--- src/rtl/bram16_arbiter_pkg.sv ---
// Shared definitions for the BRAM port arbiter: FSM state encoding and grant-index width helper.
// Reused by other BRAM controllers that need the same state names or index sizing.
package bram16_arbiter_pkg;

  typedef enum logic [1:0] {
    ST_IDLE  = 2'd0,
    ST_ISSUE = 2'd1,
    ST_RESP  = 2'd2
  } arb_state_t;

  // Width of a master index; kept at least 1 so a single-master build still has a legal vector.
  function automatic int grant_width(input int n);
    return (n <= 1) ? 1 : $clog2(n);
  endfunction

endpackage

--- src/rtl/bram16_arbiter_rr_pick.sv ---
// Combinational round-robin picker: first requester at or after ptr, wrapping past the top index.
// No state and no backpressure; the caller registers the grant and advances ptr.
module rr_pick #(
  parameter int N  = 2,
  parameter int GW = 1
) (
  input  logic [N-1:0]  req,
  input  logic [GW-1:0] ptr,
  output logic [GW-1:0] grant,
  output logic          any
);

  logic found;

  always_comb begin
    grant = '0;
    found = 1'b0;
    any   = |req;
    for (int k = 0; k < N; k++) begin
      logic [GW:0] idx;
      idx = {1'b0, ptr} + (GW+1)'(k);
      if (idx >= (GW+1)'(N)) idx = idx - (GW+1)'(N);
      for (int i = 0; i < N; i++) begin
        if (!found && idx == (GW+1)'(i) && req[i]) begin
          grant = GW'(i);
          found = 1'b1;
        end
      end
    end
  end

endmodule

--- src/rtl/bram16_arbiter.sv ---
// Round-robin arbiter sharing one sync-read BRAM port among n_masters; one access per 3 cycles,
// req held until a one-cycle ack that arrives two cycles after the request is sampled.
module bram16_arbiter
  import bram16_arbiter_pkg::*;
#(
  parameter int n_masters  = 2,
  parameter int adr_width  = 11,
  parameter int data_width = 16
) (
  input  logic                            clk,
  input  logic                            rst,
  input  logic [n_masters-1:0]            m_req,
  input  logic [n_masters-1:0]            m_we,
  input  logic [n_masters*adr_width-1:0]  m_a,
  input  logic [n_masters*data_width-1:0] m_do,
  output logic [n_masters-1:0]            m_ack,
  output logic [data_width-1:0]           m_di,
  output logic [adr_width-1:0]            bram_a,
  output logic [data_width-1:0]           bram_do,
  output logic                            bram_we,
  input  logic [data_width-1:0]           bram_di
);

  localparam int GW = grant_width(n_masters);

  arb_state_t state, state_nxt;
  logic [GW-1:0]         grant_q, ptr_q, pick_g;
  logic                  pick_any;
  logic [adr_width-1:0]  sel_a;
  logic [data_width-1:0] sel_do;
  logic                  sel_we;
  logic [n_masters-1:0]  ack_nxt;

  rr_pick #(.N(n_masters), .GW(GW)) u_pick (
    .req   (m_req),
    .ptr   (ptr_q),
    .grant (pick_g),
    .any   (pick_any)
  );

  always_comb begin
    sel_a  = '0;
    sel_do = '0;
    sel_we = 1'b0;
    for (int i = 0; i < n_masters; i++) begin
      if (pick_g == GW'(i)) begin
        sel_a  = m_a[i*adr_width +: adr_width];
        sel_do = m_do[i*data_width +: data_width];
        sel_we = m_we[i];
      end
    end
  end

  always_comb begin
    ack_nxt = '0;
    for (int i = 0; i < n_masters; i++) ack_nxt[i] = (grant_q == GW'(i));
  end

  always_comb begin
    state_nxt = state;
    case (state)
      ST_IDLE:  if (pick_any) state_nxt = ST_ISSUE;
      ST_ISSUE: state_nxt = ST_RESP;
      ST_RESP:  state_nxt = ST_IDLE;
      default:  state_nxt = ST_IDLE;
    endcase
  end

  // Master inputs are captured only in IDLE, so later changes never reach the BRAM.
  always_ff @(posedge clk or negedge rst) begin
    if (!rst) begin
      state   <= ST_IDLE;
      grant_q <= '0;
      ptr_q   <= '0;
      m_ack   <= '0;
      bram_a  <= '0;
      bram_do <= '0;
      bram_we <= 1'b0;
    end else begin
      state <= state_nxt;
      m_ack <= '0;
      case (state)
        ST_IDLE: begin
          if (pick_any) begin
            grant_q <= pick_g;
            bram_a  <= sel_a;
            bram_do <= sel_do;
            bram_we <= sel_we;
          end else begin
            bram_we <= 1'b0;
          end
        end
        ST_ISSUE: begin
          bram_we <= 1'b0;
          m_ack   <= ack_nxt;
        end
        ST_RESP: begin
          if (grant_q == GW'(n_masters - 1)) ptr_q <= '0;
          else                               ptr_q <= grant_q + 1'b1;
        end
        default: bram_we <= 1'b0;
      endcase
    end
  end

  assign m_di = bram_di;

endmodule

--- config.mk ---
export PLATFORM = asap7
export DESIGN_NAME = bram16_arbiter
export DESIGN_NICKNAME = d
export VERILOG_FILES = /design/src/rtl/bram16_arbiter_pkg.sv /design/src/rtl/bram16_arbiter_rr_pick.sv /design/src/rtl/bram16_arbiter.sv
export SDC_FILE = /design/constraint.sdc
export NUM_CORES = 1
export LEC_CHECK = 0
export ABC_AREA = 1
export BUFFER_PORTS_ARGS = -buffer_cell BUFx3_ASAP7_75t_R
export CAP_MARGIN = 20
export CORE_AREA = 1 1 10.7 15.7
export CORNER = TC
export CTS_CLUSTER_DIAMETER = 8
export DETAILED_ROUTE_END_ITERATION = 8
export DIE_AREA = 0 0 11.7 16.7
export SLEW_MARGIN = 5
export SYNTH_ARGS = -nofsm -noshare
export SYNTH_HDL_FRONTEND = slang
export SYNTH_HIERARCHICAL = 1
export SYNTH_MINIMUM_KEEP_SIZE = 0
export SYNTH_SLANG_ARGS = --single-unit
export TNS_END_PERCENT = 20
--- constraint.sdc ---
# times in ps, capacitances in fF
create_clock -name clk -period 273 [get_ports clk]
set_input_delay 40.95 -clock clk [delete_from_list [all_inputs] [get_ports clk]]
set_output_delay 40.95 -clock clk [all_outputs]
set_load 2 [all_outputs]
==> flow_summary.ini, run 1 <==
[outcome]
status = finished, final reports clean

[sta]
rsz0062_at_grt = no
clock-skew-final_ps = 3.16
setup_slack_ps = 41.0
finalSetupTns_ps = 0
fmax_ghz = 4.31
maxSlewHeadroom_pct = 65.2
maxSlewViolCount = 0
fin_crit_sh_pct = 85.0
hold_viol = 0
worstMarginPinSlew_ps = 111
period_needed_ps = 232
setup_viol = 0

[synth]
ys_async_sr_fraction_pct = 100
synth_commonest_cells = INVx1, OAI21x1, NOR2x1
syn_avg_cell_area_um2 = 0.120
synth_cell_types = 19
synth.most_common_cell = INVx1
ys_ff_latch = 34
yosysWarnings = 33
synth_area_leader_cell = DFFASRHQNx1
synth_area_leaders = DFFASRHQNx1, OAI21x1, NOR2x1
synth.cell_area_um2 = 34.1
ys.flop_type = DFFASRHQNx1
synth_top_area_share_pct = 37.7
synthCells = 285
yosysSeqAreaShare_pct = 37.7

[global_route]
grt_first_pass_wirelength_um = 1150
grt_pass1_vias = 2564
track_usage_pct = 4.67
grt_overflow = 0
grt_max_degree = 44

[placed_design]
gp_congestion = 0.503
portBuffers = 89
preCtsSetupSlack_ps = 41.7
place_area_um2 = 44.5
dp_hpwl_um = 564

[cts]
cts_resized = 0
post-cts-setup-buffers = 0
cts_buffer_depth = 2
cts.sink_count = 34
numCtsBuffers = 5
clkTransAtPathRegs_ps = 20
ctsHtreeMaxLevel = 2
insertion_delay_ps = 55
cts_tree = done
cts-root-buf = BUFx4

[cells_and_area]
syn_to_final_growth_pct = 33.4
nets = 467
diodes = 0
fillers = 729
fin_area_um2 = 45.5
drive_gt1_share_pct = 34.9

[routing]
wl_um = 694
wl_per_cell_um = 1.39
antenna_left = 0
drcViolationCount = 0
dr.pass1.iters = 2
vias = 2391
routed_via_density = 4.78
drt_iter0_markers = 28

[worst_setup_path]
path_class = flip-flop to flip-flop
worst-endpoint-arrival_ps = 282
worstSetupStartpointType = flip-flop
cp-end-kind = flip-flop
crit_fanout = 26
required_ps = 322

[flow_run]
cap_violations = 0

[pwr]
p_leak_uw = 0.0310
ir_drop_v = 0.00327
p_per_area_mw_per_mm2 = 19800
power.total_uw = 901

[floorplanning]
die_w_um = 11.7
die-height_um = 16.7
core_area_um2 = 141
die_area_um2 = 195
num_rows = 54
initial_core_util_pct = 24.2
ios = 122

[hold_path]
hp-class = input port to async pin
kinds of logic (layout without fill, tap and decap cells):
| logic type | count (synthesis) | in the layout | synth area share [%] |
|---|---|---|---|
| buffers and inverters | 98 | 172 | 17.5 |
| AND/OR/NAND/NOR | 93 | 93 | 24.4 |
| AO/OA/AOI/OAI | 59 | 59 | 20.2 |
| flip-flops | 34 | 34 | 37.7 |
| other | 1 | 34 | 0.128 |
cell usage in the layout (no fill, tap or decap), types with 3 or more instances in the layout:
cell type,netlist,routed
AND2x2,28,28
BUFx10,0,3
BUFx3,5,91
BUFx4,0,5
BUFx6f,2,3
DFFASRHQNx1,34,34
INVx1,65,65
NOR2x1,57,57
OAI21x1,58,58
TIEHIx1,1,34
what timing repair did:
action                                  in CTS  in global routing
hold buffers                                 1                  0
endpoints found under the setup margin       0                  0
endpoints found under the hold margin       30                  0
path summary, 6_finish.rpt:
path	slack [ps]	depth (start not counted)	end	from
worst min register to register	63	1	m_ack[0]$_DFF_PN0_	grant_q$_DFFE_PN0P_
max in group asynchronous	231	2	bram_a[3]$_DFFE_PN0P_	rst
worst max-delay path	41	3	bram_we$_DFFE_PN0N_	state[0]$_DFFE_PN0P_
min in group clk	17	5	bram_do[12]$_DFFE_PN0P_	m_do[12]
worst max register to register	41	3	bram_we$_DFFE_PN0N_	state[0]$_DFFE_PN0P_
worst min-delay path	12	2	bram_do[3]$_DFFE_PN0P_	rst
power by group:
group          switching [uW]  internal, uW  total (uW)
combinational             305           211         517
sequential               29.5           242         271
clock                    49.1          64.1         113
total                     384           517         901
critical path: stages (launching register included):
cell	delay [ps]
DFFASRHQNx1	92
NAND3x1	63
BUFx10	51
OAI21x1	13
through the flow:
step | instances | hold WS, ps | utilization [%]
floorplan | 318 | 19.8 | -
CTS | 500 | 12.6 | 32.3
global placement | 491 | 57.4 | 31.6
finish | 500 | 11.7 | 32.3
global route | 500 | 11.8 | 32.3
detailed placement | 491 | 58.8 | 31.6
sequential cells by signal, indices dropped and copies added (netlist names):
register	count
state	2
ptr_q	1
grant_q	1
bram_we	1
bram_do	16
bram_a	11
m_ack	2
routing by layer:
metal | wire length, um | vias to the layer above | part of all wire [%] | global-route usage, %
M5 | 57 | 0 | 8.2 | 2.71
M7 | 0 | - | 0 | 0
M6 | 0 | 0 | 0 | 0
M1 | - | 996 | - | -
M2 | 220 | 1181 | 32 | 8.18
M3 | 351 | 134 | 51 | 9.75
M4 | 65 | 80 | 9.4 | 2.22
layout make-up:
type	instances	area (um^2)	share of cell area, %
inverter	67	2.96	6.50
sequential	34	12.9	28.3
tap	108	3.15	6.91
clock buffer	8	0.962	2.11
tie	34	1.49	3.27
timing repair buffer	97	8.88	19.5
multi-input combinational	152	15.2	33.4
Power figures use the tool's default switching activity.
==> run 2, diff against run 1 <==
--- a/config.mk
+++ b/config.mk
@@ -5,14 +5,14 @@
 export SDC_FILE = /design/constraint.sdc
 export NUM_CORES = 1
 export LEC_CHECK = 0
-export ABC_AREA = 1
+export ABC_AREA = 0
 export BUFFER_PORTS_ARGS = -buffer_cell BUFx3_ASAP7_75t_R
 export CAP_MARGIN = 20
-export CORE_AREA = 1 1 10.7 15.7
+export CORE_AREA = 1 1 9.9 14.4
 export CORNER = TC
 export CTS_CLUSTER_DIAMETER = 8
 export DETAILED_ROUTE_END_ITERATION = 8
-export DIE_AREA = 0 0 11.7 16.7
+export DIE_AREA = 0 0 10.9 15.4
 export SLEW_MARGIN = 5
 export SYNTH_ARGS = -nofsm -noshare
 export SYNTH_HDL_FRONTEND = slang
==> constraint.sdc (replaced) <==
# times in ps, capacitances in fF
create_clock -name clk -period 230 [get_ports clk]
set_input_delay 34.5 -clock clk [delete_from_list [all_inputs] [get_ports clk]]
set_output_delay 34.5 -clock clk [all_outputs]
set_load 2 [all_outputs]
==> run 2 against run 1 <==
Compared with the run above: register-to-register slack lost 32 ps; largest cell class is now flip-flops and latches; final cell count shrank 14%; fmax grew 5.0%; utilization grew 1.5 points; first-iteration DRC count grew 14%; global-route usage is essentially flat; combinational power shrank 7.2%; synthesized cell count shrank 22%.
==> flow_summary.ini, run 2 <==
[cells_and_area]
fillers = 625
top_regs = bram_do (16), bram_a (11)
nets = 405
layout_commonest_cell = BUFx3
diodes = 0
drive_gt1_share_pct = 42.4
fin_area_um2 = 39.6
syn_to_final_growth_pct = 38.8
largest_reg_flops = 16
final_cell_mix = BUFx3, INVx1, DFFASRHQNx1, TIEHIx1
largest_register = bram_do

[sta]
fin_crit_sh_pct = 96.1
period_needed_ps = 221
clock-skew-final_ps = 3.70
setup_viol = 0
rsz0062_at_grt = no
finalSetupTns_ps = 0
setup_slack_ps = 9.08
fmax_ghz = 4.53
maxSlewHeadroom_pct = 66.7
hold_viol = 0
maxSlewViolCount = 0
worstMarginPinSlew_ps = 106

[global_route]
grt_max_degree = 35
grt_first_pass_wirelength_um = 998
track_usage_pct = 4.64
grt_overflow = 0
grt_pass1_vias = 2150

[flow_run]
cap_violations = 0

[cts]
cts.sink_count = 34
ctsHtreeMaxLevel = 2
cts_buffer_depth = 2
clkTransAtPathRegs_ps = 21
cts-root-buf = BUFx4
cts_tree = done
insertion_delay_ps = 55
numCtsBuffers = 5

[synth]
synth_area_leaders = DFFASRHQNx1, AOI21x1, OA211x2
ys.flop_type = DFFASRHQNx1
syn_avg_cell_area_um2 = 0.128
synth.most_common_cell = INVx1
synth.cell_area_um2 = 28.5
synth_top_area_share_pct = 45.1
ys_ff_latch = 34
yosysWarnings = 33
ys_async_sr_fraction_pct = 100
synth_cell_types = 22
synth_commonest_cells = INVx1, DFFASRHQNx1, AOI21x1, NAND2x1, OA211x2
synthCells = 223
yosysSeqAreaShare_pct = 45.1
synth_area_leader_cell = DFFASRHQNx1

[floorplanning]
ios = 122
core_area_um2 = 117
die_area_um2 = 168
die-height_um = 15.4
die_w_um = 10.9
num_rows = 49
initial_core_util_pct = 24.4

[placed_design]
gp_congestion = 0.525
place_area_um2 = 38.5
dp_hpwl_um = 473
portBuffers = 89
preCtsSetupSlack_ps = 4.49

[worst_setup_path]
rr_startpoint = ptr_q$_DFFE_PN0P_
worst-endpoint-arrival_ps = 258
crit_fanout = 29
worstSetupStartpointType = flip-flop
r2r_slack_ps = 9
cp-end-kind = flip-flop
r2r_end = bram_a[10]$_DFFE_PN0P_
rr_worst_depth = 6
path_class = flip-flop to flip-flop
required_ps = 267

[pwr]
internal_power_uw = 624
switching_share_pct = 36.6
p_seq_share_pct = 37.7
ir_drop_v = 0.00526
p_sw_uw = 360
p_leak_uw = 0.0277
p_comb_share_pct = 48.8
p_per_area_mw_per_mm2 = 24800
p_clk_share_pct = 13.6

[routing]
dr.pass1.iters = 3
vias = 2105
wl_per_cell_um = 1.42
wl_um = 608
drcViolationCount = 0
drt_iter0_markers = 32
routed_via_density = 4.92
antenna_left = 0

[outcome]
status = finished, final reports clean

[hold_path]
hp-class = input port to async pin
==> run 2: cell types whose count changed after synthesis, moves of 4 or more <==
cell / before / now
AND2x2: 28 / 4
AOI21x1: 1 / 27
BUFx6f: 2 / 6
NAND2x1: 2 / 27
NOR2x1: 57 / 0
OA211x2: 0 / 27
OAI21x1: 58 / 0
==> run 2: worst max-delay path by stage <==
stage / cells past startpoint / slack, ps / start / to
after global routing: 5 / 2 / state[0]$_DFFE_PN0P_ / bram_do[13]$_DFFE_PN0P_
after global placement: 7 / 5 / m_req[1] / bram_a[1]$_DFFE_PN0P_
after floorplan: 7 / 4 / ptr_q$_DFFE_PN0P_ / bram_a[2]$_DFFE_PN0P_
after CTS: 5 / 7 / state[0]$_DFFE_PN0P_ / bram_a[3]$_DFFE_PN0P_
final: 6 / 9 / ptr_q$_DFFE_PN0P_ / bram_a[10]$_DFFE_PN0P_
after detailed placement: 5 / 4 / state[0]$_DFFE_PN0P_ / bram_do[11]$_DFFE_PN0P_
==> run 2: area by class of cell <==
cell class	count	area, um^2	share of cell area (%)
clock buffer	8	0.962	2.43
inverter	65	2.95	7.43
sequential	34	12.9	32.5
timing repair buffer	94	8.50	21.4
multi-input combinational	95	9.99	25.2
tie	34	1.49	3.75
tap	98	2.86	7.21
==> run 2: metal layers <==
| layer | GRT usage [%] | routed length, um | up-vias |
|---|---|---|---|
| M1 | - | - | 844 |
| M2 | 8.31 | 205 | 1060 |
| M3 | 9.34 | 300 | 117 |
| M4 | 2.26 | 49 | 84 |
| M5 | 2.84 | 52 | 0 |
| M6 | 0 | 0 | 0 |
| M7 | 0 | 0 | - |
==> run 2: stage by stage <==
| stage | hold slack [ps] | util (%) | cells | power, uW |
|---|---|---|---|---|
| finish | 5.82 | 33.8 | 428 | 984 |
| global placement | 53.3 | 32.8 | 419 | 858 |
| global route | 7.26 | 33.8 | 428 | 1030 |
| floorplan | 13.3 | - | 256 | 724 |
| detailed placement | 53.6 | 32.8 | 419 | 863 |
| CTS | 6.33 | 33.7 | 428 | 997 |
==> run 2: power by group through the flow <==
stage                     sequential [uW]  combinational, uW  clock, uW
after floorplan                       370                354          0
final                                 371                480        133
after global placement                377                481          0
after detailed placement              378                486          0
after global routing                  377                509        144
after CTS                             372                486        139
==> run 2: worst max-delay path, stage by stage, from the launching register on <==
cell and delay, ps:
DFFASRHQNx1 58, INVx1 15, OA21x2 27, BUFx10 29, NAND2x1 13, OA211x2 39, AOI21x1 13
==> run 2: cells by family after synthesis <==
family	share of synthesized area (%)
and+or+nand+nor	11.2
DFF	45.1
AOI/OAI and AO/OA	23.8
other	0.153
buffers and inverters	19.7
==> run 2: what timing repair did <==
item,in CTS,in global routing
hold buffers,1,0
setup buffers,0,0
endpoints found under the setup margin,0,3
resized for setup,0,3
hold endpoints to repair,34,0
==> run 3, diff against run 2 <==
--- a/config.mk
+++ b/config.mk
@@ -8,11 +8,16 @@
 export ABC_AREA = 0
 export BUFFER_PORTS_ARGS = -buffer_cell BUFx3_ASAP7_75t_R
 export CAP_MARGIN = 20
+export CELL_PAD_IN_SITES_DETAIL_PLACEMENT = 1
+export CELL_PAD_IN_SITES_GLOBAL_PLACEMENT = 1
 export CORE_AREA = 1 1 9.9 14.4
 export CORNER = TC
+export CTS_BUF_LIST = BUFx8_ASAP7_75t_R
 export CTS_CLUSTER_DIAMETER = 8
 export DETAILED_ROUTE_END_ITERATION = 8
 export DIE_AREA = 0 0 10.9 15.4
+export MAX_ROUTING_LAYER = M5
+export PLACE_DENSITY_LB_ADDON = 0.1
 export SLEW_MARGIN = 5
 export SYNTH_ARGS = -nofsm -noshare
 export SYNTH_HDL_FRONTEND = slang
==> run 3 against run 2 <==
Compared with the run above: fmax is 0.37% higher; global-route usage grew 2.0 points; first-iteration DRC count shrank 78%; clock power hardly changed; total power grew 0.42%; critical path type unchanged; largest power group unchanged; highest routed layer unchanged.
==> flow_summary.ini, run 3 (synthesis results as in run 2) <==
[worst_setup_path]
slowest_stage = DFFASRHQNx1
critPathLaunch = ptr_q$_DFFE_PN0P_
crit_fanout = 25
worstSetupStartpointType = flip-flop
path_cells = INVx1 -> OA21x2 -> BUFx6f -> NAND2x1 -> OA211x2 -> AOI21x1
rr_startpoint = ptr_q$_DFFE_PN0P_
path_class = flip-flop to flip-flop
cp-end-kind = flip-flop
r2r_slack_ps = 10
rr_worst_depth = 6
cpPeakStageDelay_ps = 56
cp-endpoint = bram_do[0]$_DFFE_PN0P_
worst-endpoint-arrival_ps = 249
required_ps = 258
r2r_end = bram_do[0]$_DFFE_PN0P_

[routing]
dr.pass1.iters = 3
wl_m3_um = 322
drt_iter0_markers = 7
wl_per_cell_um = 1.58
vias = 2193
antenna_left = 0
m2Wirelength_um = 248
routed_via_density = 5.14
dr_wl_m4_um = 39
wl_um = 674
drcViolationCount = 0

[sta]
rsz0062_at_grt = no
finalSetupTns_ps = 0
fmax_ghz = 4.54
fin_crit_sh_pct = 95.7
setup_viol = 0
clock-skew-final_ps = 1.88
period_needed_ps = 220
setup_slack_ps = 9.90
maxSlewHeadroom_pct = 64.2
maxSlewViolCount = 0
hold_viol = 0
worstMarginPinSlew_ps = 115

[pwr]
power.total_uw = 988
p_per_area_mw_per_mm2 = 25000
p_leak_uw = 0.0275
ir_drop_v = 0.00512

[placed_design]
portBuffers = 89
dp_hpwl_um = 524
preCtsSetupSlack_ps = 3.60
gp_congestion = 0.538

[cells_and_area]
fin_util_pct = 33.7
drive_gt1_share_pct = 41.6
fillers = 730
largest_reg_flops = 16
diodes = 0
largest_register = bram_do
top_regs = bram_do (16), bram_a (11)
syn_to_final_growth_pct = 38.4
final_cell_mix = BUFx3, INVx1, DFFASRHQNx1, TIEHIx1
layout_commonest_cell = BUFx3
nets = 405

[global_route]
track_usage_pct = 6.63
grt_max_degree = 35
grt_pass1_vias = 2297
grt_overflow = 0
grt_first_pass_wirelength_um = 1070

[floorplanning]
die-height_um = 15.4
die_w_um = 10.9
die_area_um2 = 168
initial_core_util_pct = 24.4
core_area_um2 = 117
num_rows = 49
ios = 122

[cts]
cts_tree = done
clkTransAtPathRegs_ps = 14
post-cts-setup-buffers = 0
insertion_delay_ps = 47
cts_resized = 0
ctsHoldBuffers = 0
cts.sink_count = 34
numCtsBuffers = 5
cts-root-buf = BUFx8
ctsHtreeMaxLevel = 2
cts_buffer_depth = 2

[hold_path]
hp-class = input port to async pin

[outcome]
status = finished, final reports clean

[flow_run]
cap_violations = 0
## run 3: routing by layer
layer,part of all wire [%],GRT usage (%),up-vias
M7,0,-,-
M2,37,9.63,1145
M4,5.8,1.93,93
M1,-,-,843
M5,9.5,3.30,0
M6,0,-,0
M3,48,10.2,112
## run 3: metrics by stage
stage	hold slack, ps	instance area [um^2]	std cells
2_1_floorplan	13.3	30.0	256
3_3_place_gp	55.3	38.5	420
3_5_place_dp	54.6	38.5	420
4_1_cts	1.86	39.5	427
5_1_grt	1.50	39.5	427
6_report	0.425	39.5	427
## run 3: power breakdown
| group | internal, uW | total [uW] | switching [uW] |
|---|---|---|---|
| clock network | 75.5 | 135 | 59.3 |
| logic | 240 | 481 | 241 |
| registers | 308 | 372 | 63.9 |
| total | 623 | 988 | 365 |
## run 3: worst min-delay path by stage
stage                     start                      to  slack, ps  cells past startpoint
after global routing        rst  bram_do[3]$_DFFE_PN0P_          1                      1
after CTS                   rst  bram_do[3]$_DFFE_PN0P_          2                      1
after global placement      rst  bram_do[4]$_DFFE_PN0P_         55                      1
after detailed placement    rst  bram_do[3]$_DFFE_PN0P_         55                      1
final                       rst  bram_do[3]$_DFFE_PN0P_        0.4                      1
after floorplan             rst   bram_a[0]$_DFFE_PN0P_         13                      0
## run 3: area by class of cell
type / count / area (um^2) / share of cell area [%]
clock buffer: 5 / 0.875 / 2.21
clock inverter: 2 / 0.0875 / 0.221
sequential: 34 / 12.9 / 32.6
inverter: 65 / 2.93 / 7.42
multi-input combinational: 95 / 9.99 / 25.3
tie: 34 / 1.49 / 3.76
timing repair buffer: 94 / 8.40 / 21.3
tap: 98 / 2.86 / 7.23
## run 3: critical path, delay by kind of cell, from the launching register on
family / cells / cell delay, ps
AOI/OAI and AO/OA: 3 / 80
DFF: 1 / 56
and+or+nand+nor: 1 / 13
buffers and inverters: 2 / 44
